File: src/rtl/series_ctrl_p.sv
// series_ctrl_p: Moore controller sequencing the series datapath (init, per-term multiply/accumulate/check, result load, done pulse).
//   Optional macro EARLY_EXIT_EN: when defined, lt=1 in CHECK ends the run early.
//   i_clk      rising-edge clock           i_rst      asynchronous active-low reset
//   i_start    begin request (edge-qualified via ARMED)
//   i_lt       term below convergence threshold (used only with EARLY_EXIT_EN)
//   i_n_terms  terms to evaluate, sampled in INIT, 0 treated as 1
//   o_initt/o_initr/o_initc  clear t, r and datapath counter     o_ready  idle, accepting start
//   o_ld_x/o_ld_y/o_ld_r/o_ld_t  register loads   o_cnt  bump datapath counter
//   o_sel      mux select: 0 INIT, 1 MUL, 2 ADD, 3 OUT            o_mode  0 add, 1 subtract
//   o_done     one-cycle completion pulse  o_term_idx  terms completed so far
module series_ctrl_p #(
  parameter int CNT_W    = 4,
  parameter int SEL_W    = 3,
  parameter int ALT_SIGN = 1
) (
  input  logic             i_clk,
  input  logic             i_rst,
  input  logic             i_start,
  input  logic             i_lt,
  input  logic [CNT_W-1:0] i_n_terms,
  output logic             o_initt,
  output logic             o_initr,
  output logic             o_initc,
  output logic             o_ready,
  output logic             o_ld_x,
  output logic             o_ld_y,
  output logic             o_ld_r,
  output logic             o_ld_t,
  output logic             o_cnt,
  output logic [SEL_W-1:0] o_sel,
  output logic             o_mode,
  output logic             o_done,
  output logic [CNT_W-1:0] o_term_idx
);
  typedef enum logic [2:0] {IDLE, ARMED, INIT, MUL, ACC, CHECK, OUT, DONE} state_t;
  state_t           r_state, w_next;
  logic [CNT_W-1:0] r_cnt, r_n_eff;
  logic             w_exit;
`ifdef EARLY_EXIT_EN
  assign w_exit = (r_cnt == r_n_eff) || i_lt;
`else
  logic w_unused_lt;
  assign w_unused_lt = i_lt;
  assign w_exit = r_cnt == r_n_eff;
`endif
  always_ff @(posedge i_clk or negedge i_rst)
    if (!i_rst) begin
      r_state <= IDLE;
      r_cnt   <= '0;
      r_n_eff <= CNT_W'(1);
    end else begin
      r_state <= w_next;
      if (r_state == INIT) begin
        r_cnt   <= '0;
        r_n_eff <= (i_n_terms == '0) ? CNT_W'(1) : i_n_terms;
      end else if (r_state == ACC)
        r_cnt <= r_cnt + CNT_W'(1);
    end
  always_comb begin
    w_next = r_state;
    case (r_state)
      IDLE:    w_next = i_start ? ARMED : IDLE;
      ARMED:   w_next = i_start ? ARMED : INIT;
      INIT:    w_next = MUL;
      MUL:     w_next = ACC;
      ACC:     w_next = CHECK;
      CHECK:   w_next = w_exit ? OUT : MUL;
      OUT:     w_next = DONE;
      default: w_next = IDLE;
    endcase
  end
  always_comb begin
    o_ready    = r_state == IDLE;
    o_initt    = r_state == INIT;
    o_initr    = r_state == INIT;
    o_initc    = r_state == INIT;
    o_ld_x     = r_state == INIT;
    o_ld_t     = r_state == MUL;
    o_ld_r     = r_state == ACC;
    o_cnt      = r_state == ACC;
    o_ld_y     = r_state == OUT;
    o_done     = r_state == DONE;
    // The counter still holds the index of the term being accumulated, so bit 0 gives the sign.
    o_mode     = (r_state == ACC) && (ALT_SIGN != 0) && r_cnt[0];
    o_sel      = (r_state == MUL)                       ? SEL_W'(1) :
                 (r_state == ACC || r_state == CHECK)   ? SEL_W'(2) :
                 (r_state == OUT)                       ? SEL_W'(3) : '0;
    o_term_idx = r_cnt;
  end
endmodule

File: config.mk
export PLATFORM = asap7
export DESIGN_NAME = series_ctrl_p
export DESIGN_NICKNAME = d
export VERILOG_FILES = /design/src/rtl/series_ctrl_p.sv
export SDC_FILE = /design/constraint.sdc
export NUM_CORES = 1
export LEC_CHECK = 0
export BUFFER_PORTS_ARGS = -buffer_cell BUFx4_ASAP7_75t_R
export CAP_MARGIN = 20
export CORE_AREA = 1 1 5.5 5.7
export CORNER = WC
export DETAILED_ROUTE_END_ITERATION = 10
export DIE_AREA = 0 0 6.5 6.7
export PLACE_DENSITY = 0.86
export SYNTH_ARGS = -nofsm -noshare
export SYNTH_HDL_FRONTEND = slang
export SYNTH_SLANG_ARGS = --single-unit
File: constraint.sdc
# times in ps, capacitances in fF
create_clock -name i_clk -period 780 [get_ports i_clk]
set_input_delay 78 -clock i_clk [delete_from_list [all_inputs] [get_ports i_clk]]
set_output_delay 78 -clock i_clk [all_outputs]
set_load 10 [all_outputs]
## Word-level counts from Yosys, hierarchy flattened

Index checks and enable logic that the tools add are counted.

| operators by class | value |
|---|---|
| $add $sub $neg | 1 |
| multipliers | 0 |
| div/mod/pow operators | 0 |
| magnitude comparators | 0 |
| equal/unequal tests | 8 |
| shifts and indexed selects | 0 |
| muxes and demuxes | 10 |
| bitwise gates (word level) | 0 |
| reduce and logical (&&, ||, !) cells | 5 |

Operators by type and width:

| kind | number |
|---|---|
| $pmux 3 s7 | 1 |
| $eq 3x3->1 const B | 4 |
| $mux 4 | 3 |
| $mux 2 | 4 |
| $eq 3x2->1 const B | 2 |
| $add 4x1->4 const B | 1 |
| $eq 4x4->1 | 1 |
| $logic_not 4->1 | 1 |
| $eq 3x1->1 const B | 1 |
| $logic_not 3->1 | 1 |
| $mux 3 | 1 |
| $reduce_bool 2->1 | 1 |
| $logic_and 1x1->1 | 1 |
| $logic_or 1x1->1 | 1 |
| $mux 1 | 1 |

| storage, ports and cells | value |
|---|---|
| register bits after elaboration | 11 |
| bits in latches | 0 |
| bits in writable memories | 0 |
| ROM bits | 0 |
| word-level logic and storage cells | 27 |
| memories | 0 |

## Logic depth before layout (Yosys ltp)

Gate-level depths: netlist (run 1).

| depth | value |
|---|---|
| word-level depth | 4 |
| mapped depth | 6 |
| gate-level depth less buffers | 5 |

## Least setup slack after synthesis (run 1)

No wires, ideal clock.

| timing path | value |
|---|---|
| kind | register to output |
| from | register r_state[1] |
| to | output o_sel[0] |
| arrival time | 355.8 ps |
| slack | 346.2 ps |
| cell stages (with the launch flop) | 5 |
| buffers on the path | 1 |
| cell sequence | DFFASRHQNx1 > BUFx2 > INVx1 > AND3x1 > OR2x2 |

| between the ends | value |
|---|---|
| cells in the longest elaborated chain, start to end | 4 |
| elaborated cells between the ends (all ways) | 8 |

RTL lines:

| what | line | text |
|---|---|---|
| from (decl) | 36 | `state_t r_state, w_next;` |
| from (signal assigned) | 52 | `r_state <= w_next;` |
| $eq 3x3->1 | - |  |
| net o_ld_y | 26 | `output logic o_ld_y,` |
| $mux 2 | 87 | `(r_state == OUT) ? SEL_W'(3) : '0;` |
| $mux 2 | 86 | `(r_state == ACC \|\| r_state == CHECK) ? SEL_W'(2) :` |
| $mux 2 | 85 | `o_sel = (r_state == MUL) ? SEL_W'(1) :` |
| to (decl) | 30 | `output logic [SEL_W-1:0] o_sel,` |

The timed path passes the listed nets, and every way through them passes these cells.

## Worst setup path in the final report (run 1)

| timing path | value |
|---|---|
| from | register r_state[2] |
| to | output o_initt |

| between the ends | value |
|---|---|
| cells in the longest elaborated chain, start to end | 1 |

RTL lines:

| what | line | text |
|---|---|---|
| $eq 3x2->1 | 74 | `o_initt = r_state == INIT;` |
| to (decl) | 21 | `output logic o_initt,` |

Every way passes these cells.

==> flow_metrics.py, run 1 <==
metrics = {
    "outcome": {
        "status": "complete, no violations",
    },
    "floorplan": {
        "initial_utilization": 0.4950,
        "fp.dieH_um": 6.700,
        "core_sq_um": 20.32,
        "die_area_sq_um": 43.55,
        "rows": 17,
        "die_w_um": 6.500,
        "io-pin-count": 26,
    },
    "clock_network": {
        "holdBufCountCts": 0,
        "clk_pin_slew_ps": 32,
        "numCtsBuffers": 3,
        "htreeDepth": 1,
        "clock-sinks": 11,
        "cts_setup_buffers": 0,
        "cts_resized": 0,
        "clk_latency_ps": 58,
        "root_buffer": "BUFx2",
        "cts.path.max_buffers": 2,
        "cts_tree": "built",
    },
    "worst_setup_path": {
        "crit_fanout": 10,
        "end_kind": "primary output",
        "reg2reg_depth": 4,
        "path_delay_family": "flip-flops",
        "crit_required_ps": 702,
        "start_kind": "register",
        "cp_cell_sequence": "INVx3, OR3x2, INVx4, BUFx4",
        "critPathMaxStageDelay_ps": 140,
        "criticalPathCategory": "register to primary output",
        "path_depth": 4,
        "critPathSlowestCell": "DFFASRHQNx1",
        "cp_num_buf_inv": 3,
        "arrival_ps": 410,
    },
    "synth": {
        "yosys_warnings": 1,
        "synth.distinct_cells": 26,
        "synthCells": 76,
        "synth_area_leaders": "DFFASRHQNx1 41%, XOR2x2 6.4%, AO21x1 5.2%",
        "synth_common_cells": "11 x DFFASRHQNx1, 7 x BUFx2, 7 x INVx1",
        "syn_area_sq_um": 10.06,
        "synth_simple_gate_area_frac": 0.2449,
        "synth_top_area_frac": 0.4145,
        "synth_compound_area_frac": 0.1304,
        "synth_area_leader_cell": "DFFASRHQNx1",
        "ys_seq_area_frac": 0.4145,
        "synth-adder-area-share": 0,
        "synthArstFlopShare": 1.000,
        "synthMostInstantiatedCell": "DFFASRHQNx1",
        "synth_comb_area_leader": "simple AND/OR/NAND/NOR gates",
        "ys_seq_elements": 11,
        "syn_avg_cell_area_sq_um": 0.1324,
        "synth_xor_xnor_area_share": 0.06377,
        "ys.flop_type": "DFFASRHQNx1",
    },
    "detailed_routing": {
        "first_iter_violations": 43,
        "m2_length_um": 67,
        "drtPass1Iterations": 2,
        "wl_um": 183,
        "ant_nets": 0,
        "wl_m4_um": 18,
        "wl_per_cell_um": 1.326,
        "num_vias": 710,
        "wl_m3_um": 93,
        "drc": 0,
        "vias_per_cell": 5.145,
    },
    "sta": {
        "setup_violations": 0,
        "grt_setup_unrepaired": "no",
        "max_freq_mhz": 2050,
        "fin_ws_ps": 292.2,
        "worst_pin_slew_ps": 129.5,
        "finalCritPeriodShare": 0.6254,
        "relSlewSlack": 0.5952,
        "min_period_ps": 487.8,
        "finalHoldViolCount": 0,
        "setup-tns-final_ps": 0,
        "slew_viol_final": 0,
        "finClkSkew_ps": 3.585,
    },
    "layout": {
        "register_area_sq_um": 4.170,
        "nNetsFinal": 113,
        "multi_input_area_sq_um": 4.418,
        "fill_cells": 130,
        "n_antenna_cell": 0,
        "area_growth_pct": 32.47,
        "final_layout_size_suffix_gt1_frac": 0.4231,
    },
    "placed_design": {
        "port_buffers": 23,
        "dp_hpwl_um": 149.5,
        "globalplace.congestion": 0.4982,
        "place_ws_ps": 362.9,
    },
    "global_routing": {
        "grt_max_degree": 12,
        "grt_overflow": 0,
        "grt_pass1_wl_um": 306,
        "grt_usage": 0.05558,
        "grt_pass1_vias": 721,
    },
    "min_path": {
        "hold_path_class": "primary input to asynchronous set/reset pin",
    },
    "flow_run": {
        "cap_violations": 0,
    },
    "power": {
        "p_leak_nw": 163.6,
        "power.density_mw_per_mm2": 7337,
        "power_mw": 0.09777,
        "peakVddDrop_mv": 2.900,
    },
}
cells by family after synthesis:
logic type | Yosys count
simple gates | 26
buf+inv | 20
compound gates | 13
flops | 11
xor+xnor | 4
other cells | 2
path summary, 6_finish.rpt:
kind                                    from       endpoint  slack, ps
worst max-delay path              r_state[2]        o_initt        292
worst min-delay path                   i_rst     r_state[1]         20
worst max register to register    r_state[2]  o_term_idx[0]        417
worst min register to register    r_n_eff[0]     r_n_eff[0]         89
max in group asynchronous              i_rst     r_n_eff[0]        724
min in group i_clk              i_n_terms[2]     r_n_eff[2]         60
report_power, final:
| part | switching, mW | total [mW] | leakage (nW) | internal, mW |
|---|---|---|---|---|
| logic | 0.0373 | 0.0623 | 135 | 0.0248 |
| clock network | 0.00425 | 0.00829 | 3.77 | 0.00404 |
| registers | 0.00827 | 0.0272 | 24.7 | 0.0189 |
| total | 0.0498 | 0.0978 | 164 | 0.0478 |
sequential cells by signal, summed over array words and instances, names as in the netlist:
name	flops
r_state	3
r_n_eff	4
o_term_idx	4
through the flow:
step / util / cell area, sq um / hold slack (ps) / instances
floorplan: - / 10.50 / 35.16 / 86
global placement: 0.6413 / 13.03 / 85.36 / 134
detailed placement: 0.6413 / 13.03 / 86.28 / 134
CTS: 0.6557 / 13.33 / 19.33 / 138
global route: 0.6557 / 13.33 / 18.27 / 138
finish: 0.6557 / 13.33 / 19.73 / 138
cell type report:
type,instances,area share
Inverter,11,0.04376
Timing Repair Buffer,23,0.1761
Clock buffer,4,0.02188
Tie cell,12,0.03939
Multi-Input combinational cell,43,0.3315
Tap cell,34,0.07440
Sequential cell,11,0.3129
layer usage:
metal,global-route usage,vias up,share of wire
M1,-,283,-
M2,0.1080,376,0.37
M3,0.1156,44,0.51
M4,0.02915,7,0.098
M5,0.01949,0,0.022
M6,0,0,0
M7,0,-,0
placed cells by master (no fill, tap or decap), drive strengths merged:
cell type  synthesis  final
AO21               7      7
OA21               1      1
XOR2               4      4
OAI21              1      1
OR3                4      4
AOI21              2      2
OR2                2      2
INV               11     11
NAND2              5      5
TIELO              1      1
AND2               2      2
AND4               1      1
TIEHI              1     11
OA211              2      2
BUF                9     27
NOR2               5      5
OR5                3      3
DFFASRHQN         11     11
AND3               3      3
NOR3               1      1
Note: power is estimated with default switching activity, not from simulation.
==> inputs of run 2 (changes only) <==
--- a/config.mk
+++ b/config.mk
@@ -7,11 +7,11 @@
 export LEC_CHECK = 0
 export BUFFER_PORTS_ARGS = -buffer_cell BUFx4_ASAP7_75t_R
 export CAP_MARGIN = 20
-export CORE_AREA = 1 1 5.5 5.7
+export CORE_AREA = 1 1 5.2 6.3
 export CORNER = WC
 export DETAILED_ROUTE_END_ITERATION = 10
-export DIE_AREA = 0 0 6.5 6.7
-export PLACE_DENSITY = 0.86
+export DIE_AREA = 0 0 6.2 7.3
+export PLACE_DENSITY = 0.83
 export SYNTH_ARGS = -nofsm -noshare
 export SYNTH_HDL_FRONTEND = slang
 export SYNTH_SLANG_ARGS = --single-unit
==> constraint.sdc (replaced) <==
# times in ps, capacitances in fF
create_clock -name i_clk -period 450 [get_ports i_clk]
set_input_delay 45 -clock i_clk [delete_from_list [all_inputs] [get_ports i_clk]]
set_output_delay 45 -clock i_clk [all_outputs]
set_load 10 [all_outputs]
==> run 2 against run 1 <==
  * Worst setup slack got worse by 270 ps
  * First-iteration DRC count decreased by 93%
  * Utilization down 0.84 points
  * Wire length rose by 0.55%
  * Final area increased by 3.6%
  * Clock skew about the same
  * Critical path depth is 1 lower
  * Sequential cell count is the same
==> flow_metrics.py, run 2 (same netlist as run 1, synthesis figures left out) <==
metrics = {
    "floorplan": {
        "core_sq_um": 21.33,
        "die_w_um": 6.200,
        "fp.dieH_um": 7.300,
        "rows": 19,
        "die_area_sq_um": 45.26,
        "io-pin-count": 26,
        "initial_utilization": 0.4716,
    },
    "placed_design": {
        "port_buffers": 23,
        "dp.cells": 139,
        "dp_hpwl_um": 155.6,
        "globalplace.congestion": 0.4832,
    },
    "clock_network": {
        "cts_tree": "built",
        "cts_resized": 0,
        "htreeDepth": 1,
        "numCtsBuffers": 3,
        "clk_pin_slew_ps": 32,
        "clock-sinks": 11,
        "root_buffer": "BUFx2",
        "clk_latency_ps": 58,
        "cts.path.max_buffers": 2,
    },
    "worst_setup_path": {
        "critPathSlowestCell": "DFFASRHQNx1",
        "crit_required_ps": 405,
        "criticalPathCategory": "register to primary output",
        "arrival_ps": 385,
        "rr_startpoint": "r_state[0]",
        "end_kind": "primary output",
        "cp_cell_sequence": "OR3x2, INVx4, BUFx4",
        "crit_fanout": 10,
        "crit_start": "r_state[1]",
        "critPathMaxStageDelay_ps": 139,
        "start_kind": "register",
    },
    "sta": {
        "setup_violations": 0,
        "setup-tns-final_ps": 0,
        "grt_setup_unrepaired": "no",
        "min_period_ps": 430.1,
        "finalCritPeriodShare": 0.9557,
        "max_freq_mhz": 2325,
        "relSlewSlack": 0.6376,
        "worst_pin_slew_ps": 116.0,
        "finalHoldViolCount": 0,
        "finClkSkew_ps": 3.595,
        "slew_viol_final": 0,
    },
    "min_path": {
        "hold_path_class": "primary input to asynchronous set/reset pin",
    },
    "power": {
        "seqPwrFrac": 0.251,
        "power_frac_clock": 0.083,
        "power.density_mw_per_mm2": 12630,
        "p_sw_frac": 0.5032,
        "peakVddDrop_mv": 5.296,
        "p_leak_nw": 169.7,
        "p_sw_mw": 0.08775,
        "intPower_mw": 0.08648,
        "combPwrFrac": 0.666,
    },
    "detailed_routing": {
        "first_iter_violations": 3,
        "drtPass1Iterations": 2,
        "drc": 0,
        "num_vias": 739,
        "vias_per_cell": 5.062,
        "ant_nets": 0,
        "wl_per_cell_um": 1.260,
        "wl_um": 184,
    },
    "layout": {
        "register_area_sq_um": 4.170,
        "area_growth_pct": 37.25,
        "final_layout_size_suffix_gt1_frac": 0.4444,
        "fin_cells": 146,
        "fill_cells": 132,
        "fin_util": 0.6473,
        "multi_input_area_sq_um": 4.418,
        "final_common_cell": "BUFx4",
        "n_antenna_cell": 0,
        "nNetsFinal": 117,
        "final_cell_mix": "23 x BUFx4, 11 x DFFASRHQNx1, 11 x TIEHIx1, 7 x INVx1, 7 x BUFx2",
    },
    "global_routing": {
        "grt_max_degree": 12,
        "grt_usage": 0.05601,
        "grt_pass1_wl_um": 315,
        "grt_pass1_vias": 748,
        "grt_overflow": 0,
    },
    "flow_run": {
        "cap_violations": 0,
    },
    "outcome": {
        "status": "complete, no violations",
    },
}
## run 2: cell count changes in the layout (fill, tap and decap cells not counted), sizes merged
cell / change
BUF: +4
## run 2: area by class of cell
class / count / share of cell area
clock buffers: 4 / 0.02112
inverters: 11 / 0.04224
multi-input cells: 43 / 0.3200
flip-flops and latches: 11 / 0.3020
well taps: 38 / 0.08025
tie cells: 12 / 0.03801
repair buffers: 27 / 0.1964
## run 2: worst paths after layout
kind                                 endpoint  slack, ps  depth (start not counted)
worst max-delay path                  o_initc         20                          3
worst min-delay path            o_term_idx[0]          8                          2
worst max register to register  o_term_idx[3]        102                          5
worst min register to register     r_n_eff[0]         90                          1
max in group asynchronous          r_n_eff[0]        405                          2
min in group i_clk                 r_n_eff[2]         27                          2
## run 2: stage by stage
stage	setup WS, ps	total power [mW]	area, sq um	hold slack [ps]
floorplan	49.18	0.1394	10.50	2.158
finish	19.94	0.1744	13.81	7.792
CTS	4.488	0.1712	13.59	8.681
global route	7.828	0.1799	13.81	5.073
detailed placement	74.79	0.1569	13.22	52.20
global placement	76.22	0.1553	13.22	52.51
## run 2: worst max-delay path: cells and delay by family, from the launching register on
| family | cells | cell delay, ps |
|---|---|---|
| DFF | 1 | 139 |
| and+or+nand+nor | 1 | 93 |
| buffers and inverters | 2 | 92 |
## run 2: power groups by stage
stage	logic [mW]	registers (mW)	clock network, mW
CTS	0.111	0.0454	0.0144
global route	0.120	0.0447	0.0156
global placement	0.110	0.0457	0
floorplan	0.0998	0.0396	0
detailed placement	0.111	0.0459	0
finish	0.116	0.0438	0.0144
## run 2: metal layers
| layer | track usage | vias up | wire length, um |
|---|---|---|---|
| M7 | 0 | - | 0 |
| M6 | 0 | 0 | 0 |
| M5 | 0.01377 | 0 | 4 |
| M4 | 0.04179 | 9 | 24 |
| M3 | 0.1161 | 44 | 93 |
| M2 | 0.1034 | 395 | 61 |
| M1 | - | 291 | - |
## run 2: what timing repair did
item | CTS | global route
endpoints found under the hold margin | 11 | 0
hold buffers | 1 | 0
endpoints found under the setup margin | 0 | 4
setup buffers | 0 | 2
==> inputs of run 3 (changes only) <==
--- a/config.mk
+++ b/config.mk
@@ -7,11 +7,12 @@
 export LEC_CHECK = 0
 export BUFFER_PORTS_ARGS = -buffer_cell BUFx4_ASAP7_75t_R
 export CAP_MARGIN = 20
-export CORE_AREA = 1 1 5.2 6.3
+export CORE_AREA = 1 1 5.7 6.8
 export CORNER = WC
 export DETAILED_ROUTE_END_ITERATION = 10
-export DIE_AREA = 0 0 6.2 7.3
-export PLACE_DENSITY = 0.83
+export DIE_AREA = 0 0 6.7 7.8
+export HOLD_SLACK_MARGIN = 6.0
+export PLACE_DENSITY = 0.71
 export SYNTH_ARGS = -nofsm -noshare
 export SYNTH_HDL_FRONTEND = slang
 export SYNTH_SLANG_ARGS = --single-unit
==> run 3 against run 2 <==
  * Non-clock buffer count unchanged
  * Worst setup slack got worse by 1.4 ps
  * Cell count increased by 2.7%
  * Sequential cell count unchanged
  * Fmax decreased by 0.32%
  * Utilization decreased by 12 points
  * Clock power about the same
  * Power decreased by 0.16%
  * Register-to-register slack about the same
  * Sequential power about the same
  * Highest routed layer unchanged
==> flow_metrics.py, run 3 (same netlist as run 1, synthesis figures left out) <==
metrics = {
    "layout": {
        "area_growth_pct": 38.41,
        "fin_util": 0.5288,
        "final_common_cell": "BUFx4",
        "nNetsFinal": 117,
        "final_cell_mix": "23 x BUFx4, 11 x DFFASRHQNx1, 11 x TIEHIx1, 7 x INVx1, 7 x BUFx2",
        "fill_cells": 166,
        "final_layout_size_suffix_gt1_frac": 0.4444,
        "fin_cells": 150,
        "n_antenna_cell": 0,
    },
    "global_routing": {
        "grt_pass1_vias": 705,
        "grt_pass1_wl_um": 310,
        "grt_usage": 0.04754,
        "grt_overflow": 0,
        "grt_max_degree": 12,
    },
    "clock_network": {
        "clock-sinks": 11,
        "root_buffer": "BUFx2",
        "htreeDepth": 1,
        "clk_latency_ps": 58,
        "cts.path.max_buffers": 2,
        "numCtsBuffers": 3,
        "cts_tree": "built",
        "clk_pin_slew_ps": 31,
    },
    "sta": {
        "grt_setup_unrepaired": "no",
        "max_freq_mhz": 2318,
        "worst_pin_slew_ps": 117.8,
        "hold_ws_ps": 9.550,
        "min_period_ps": 431.4,
        "relSlewSlack": 0.6318,
        "setup-tns-final_ps": 0,
        "finClkSkew_ps": 3.564,
        "setup_violations": 0,
        "slew_viol_final": 0,
        "finalCritPeriodShare": 0.9588,
        "finalHoldViolCount": 0,
    },
    "detailed_routing": {
        "drtPass1Iterations": 2,
        "num_vias": 702,
        "drc": 0,
        "wl_per_cell_um": 1.260,
        "first_iter_violations": 1,
        "wl_m3_um": 92,
        "ant_nets": 0,
        "vias_per_cell": 4.680,
        "m2_length_um": 67,
        "wl_m4_um": 23,
        "wl_um": 189,
    },
    "floorplan": {
        "die_area_sq_um": 52.26,
        "die_w_um": 6.700,
        "fp.dieH_um": 7.800,
        "core_sq_um": 26.33,
        "initial_utilization": 0.3821,
        "io-pin-count": 26,
        "rows": 21,
    },
    "worst_setup_path": {
        "criticalPathCategory": "register to primary output",
        "critPathMaxStageDelay_ps": 139,
        "start_kind": "register",
        "reg2reg_depth": 5,
        "end_kind": "primary output",
        "crit_fanout": 10,
        "crit_required_ps": 405,
        "cp_cell_sequence": "OR3x2, INVx4, BUFx4",
        "arrival_ps": 386,
        "critPathSlowestCell": "DFFASRHQNx1",
    },
    "placed_design": {
        "port_buffers": 23,
        "globalplace.congestion": 0.4958,
        "dp.cells": 143,
        "dp_hpwl_um": 153.5,
    },
    "power": {
        "peakVddDrop_mv": 5.848,
        "p_leak_nw": 169.7,
        "power_mw": 0.1741,
        "power.density_mw_per_mm2": 12510,
    },
    "outcome": {
        "status": "complete, no violations",
    },
    "flow_run": {
        "cap_violations": 0,
    },
    "min_path": {
        "hold_path_class": "primary input to asynchronous set/reset pin",
    },
}
[run 3: cell counts in the layout (fill, tap and decap cells not counted)]
Identical to the previous run, type by type.
[run 3: critical path: cells and delay by family (launching register included)]
family                 cells  cell delay, ps
AND/OR/NAND/NOR            1              93
buffers and inverters      2              92
flip-flops                 1             139
[run 3: stage by stage]
stage | setup slack, ps | area (sq um)
floorplan | 49.18 | 10.50
global placement | 76.15 | 13.34
detailed placement | 72.91 | 13.34
CTS | 1.382 | 13.71
finish | 18.55 | 13.92
global route | 7.481 | 13.92
[run 3: cell type report]
cell class,count,area (sq um),area share
clock buffer,4,0.2916,0.02094
inverter,11,0.5832,0.04188
multi-input combinational,43,4.418,0.3173
sequential,11,4.170,0.2995
tap,42,1.225,0.08796
tie,12,0.5249,0.03770
timing repair buffer,27,2.712,0.1948
[run 3: path summary, 6_finish.rpt]
path	startpoint	to	slack, ps
worst min-delay path	i_rst	r_state[1]	10
min in group i_clk	i_n_terms[2]	r_n_eff[2]	26
worst max register to register	r_state[0]	o_term_idx[3]	102
max in group asynchronous	i_rst	r_n_eff[0]	402
worst min register to register	r_n_eff[0]	r_n_eff[0]	88
worst max-delay path	r_state[1]	o_initc	19
[run 3: metal layers]
metal / part of all wire / up-vias / GRT usage
M3: 0.49 / 37 / 0.09415
M5: 0.026 / 0 / 0.01909
M4: 0.12 / 9 / 0.03231
M2: 0.35 / 365 / 0.08926
M1: - / 291 / -
M6: 0 / 0 / 0
M7: 0 / - / 0
[run 3: power breakdown]
part	internal [mW]	leakage, nW	switching [mW]
clock	0.00699	3.77	0.00723
sequential	0.0328	24.7	0.0111
combinational	0.0467	141	0.0692
total	0.0865	170	0.0875
[run 3: what timing repair did]
action / 4_1_cts / 5_1_grt
gates resized for setup: 0 / 0
setup buffers: 0 / 2
endpoints found under the setup margin: 0 / 4
hold endpoints to repair: 11 / 0
hold buffers: 1 / 0
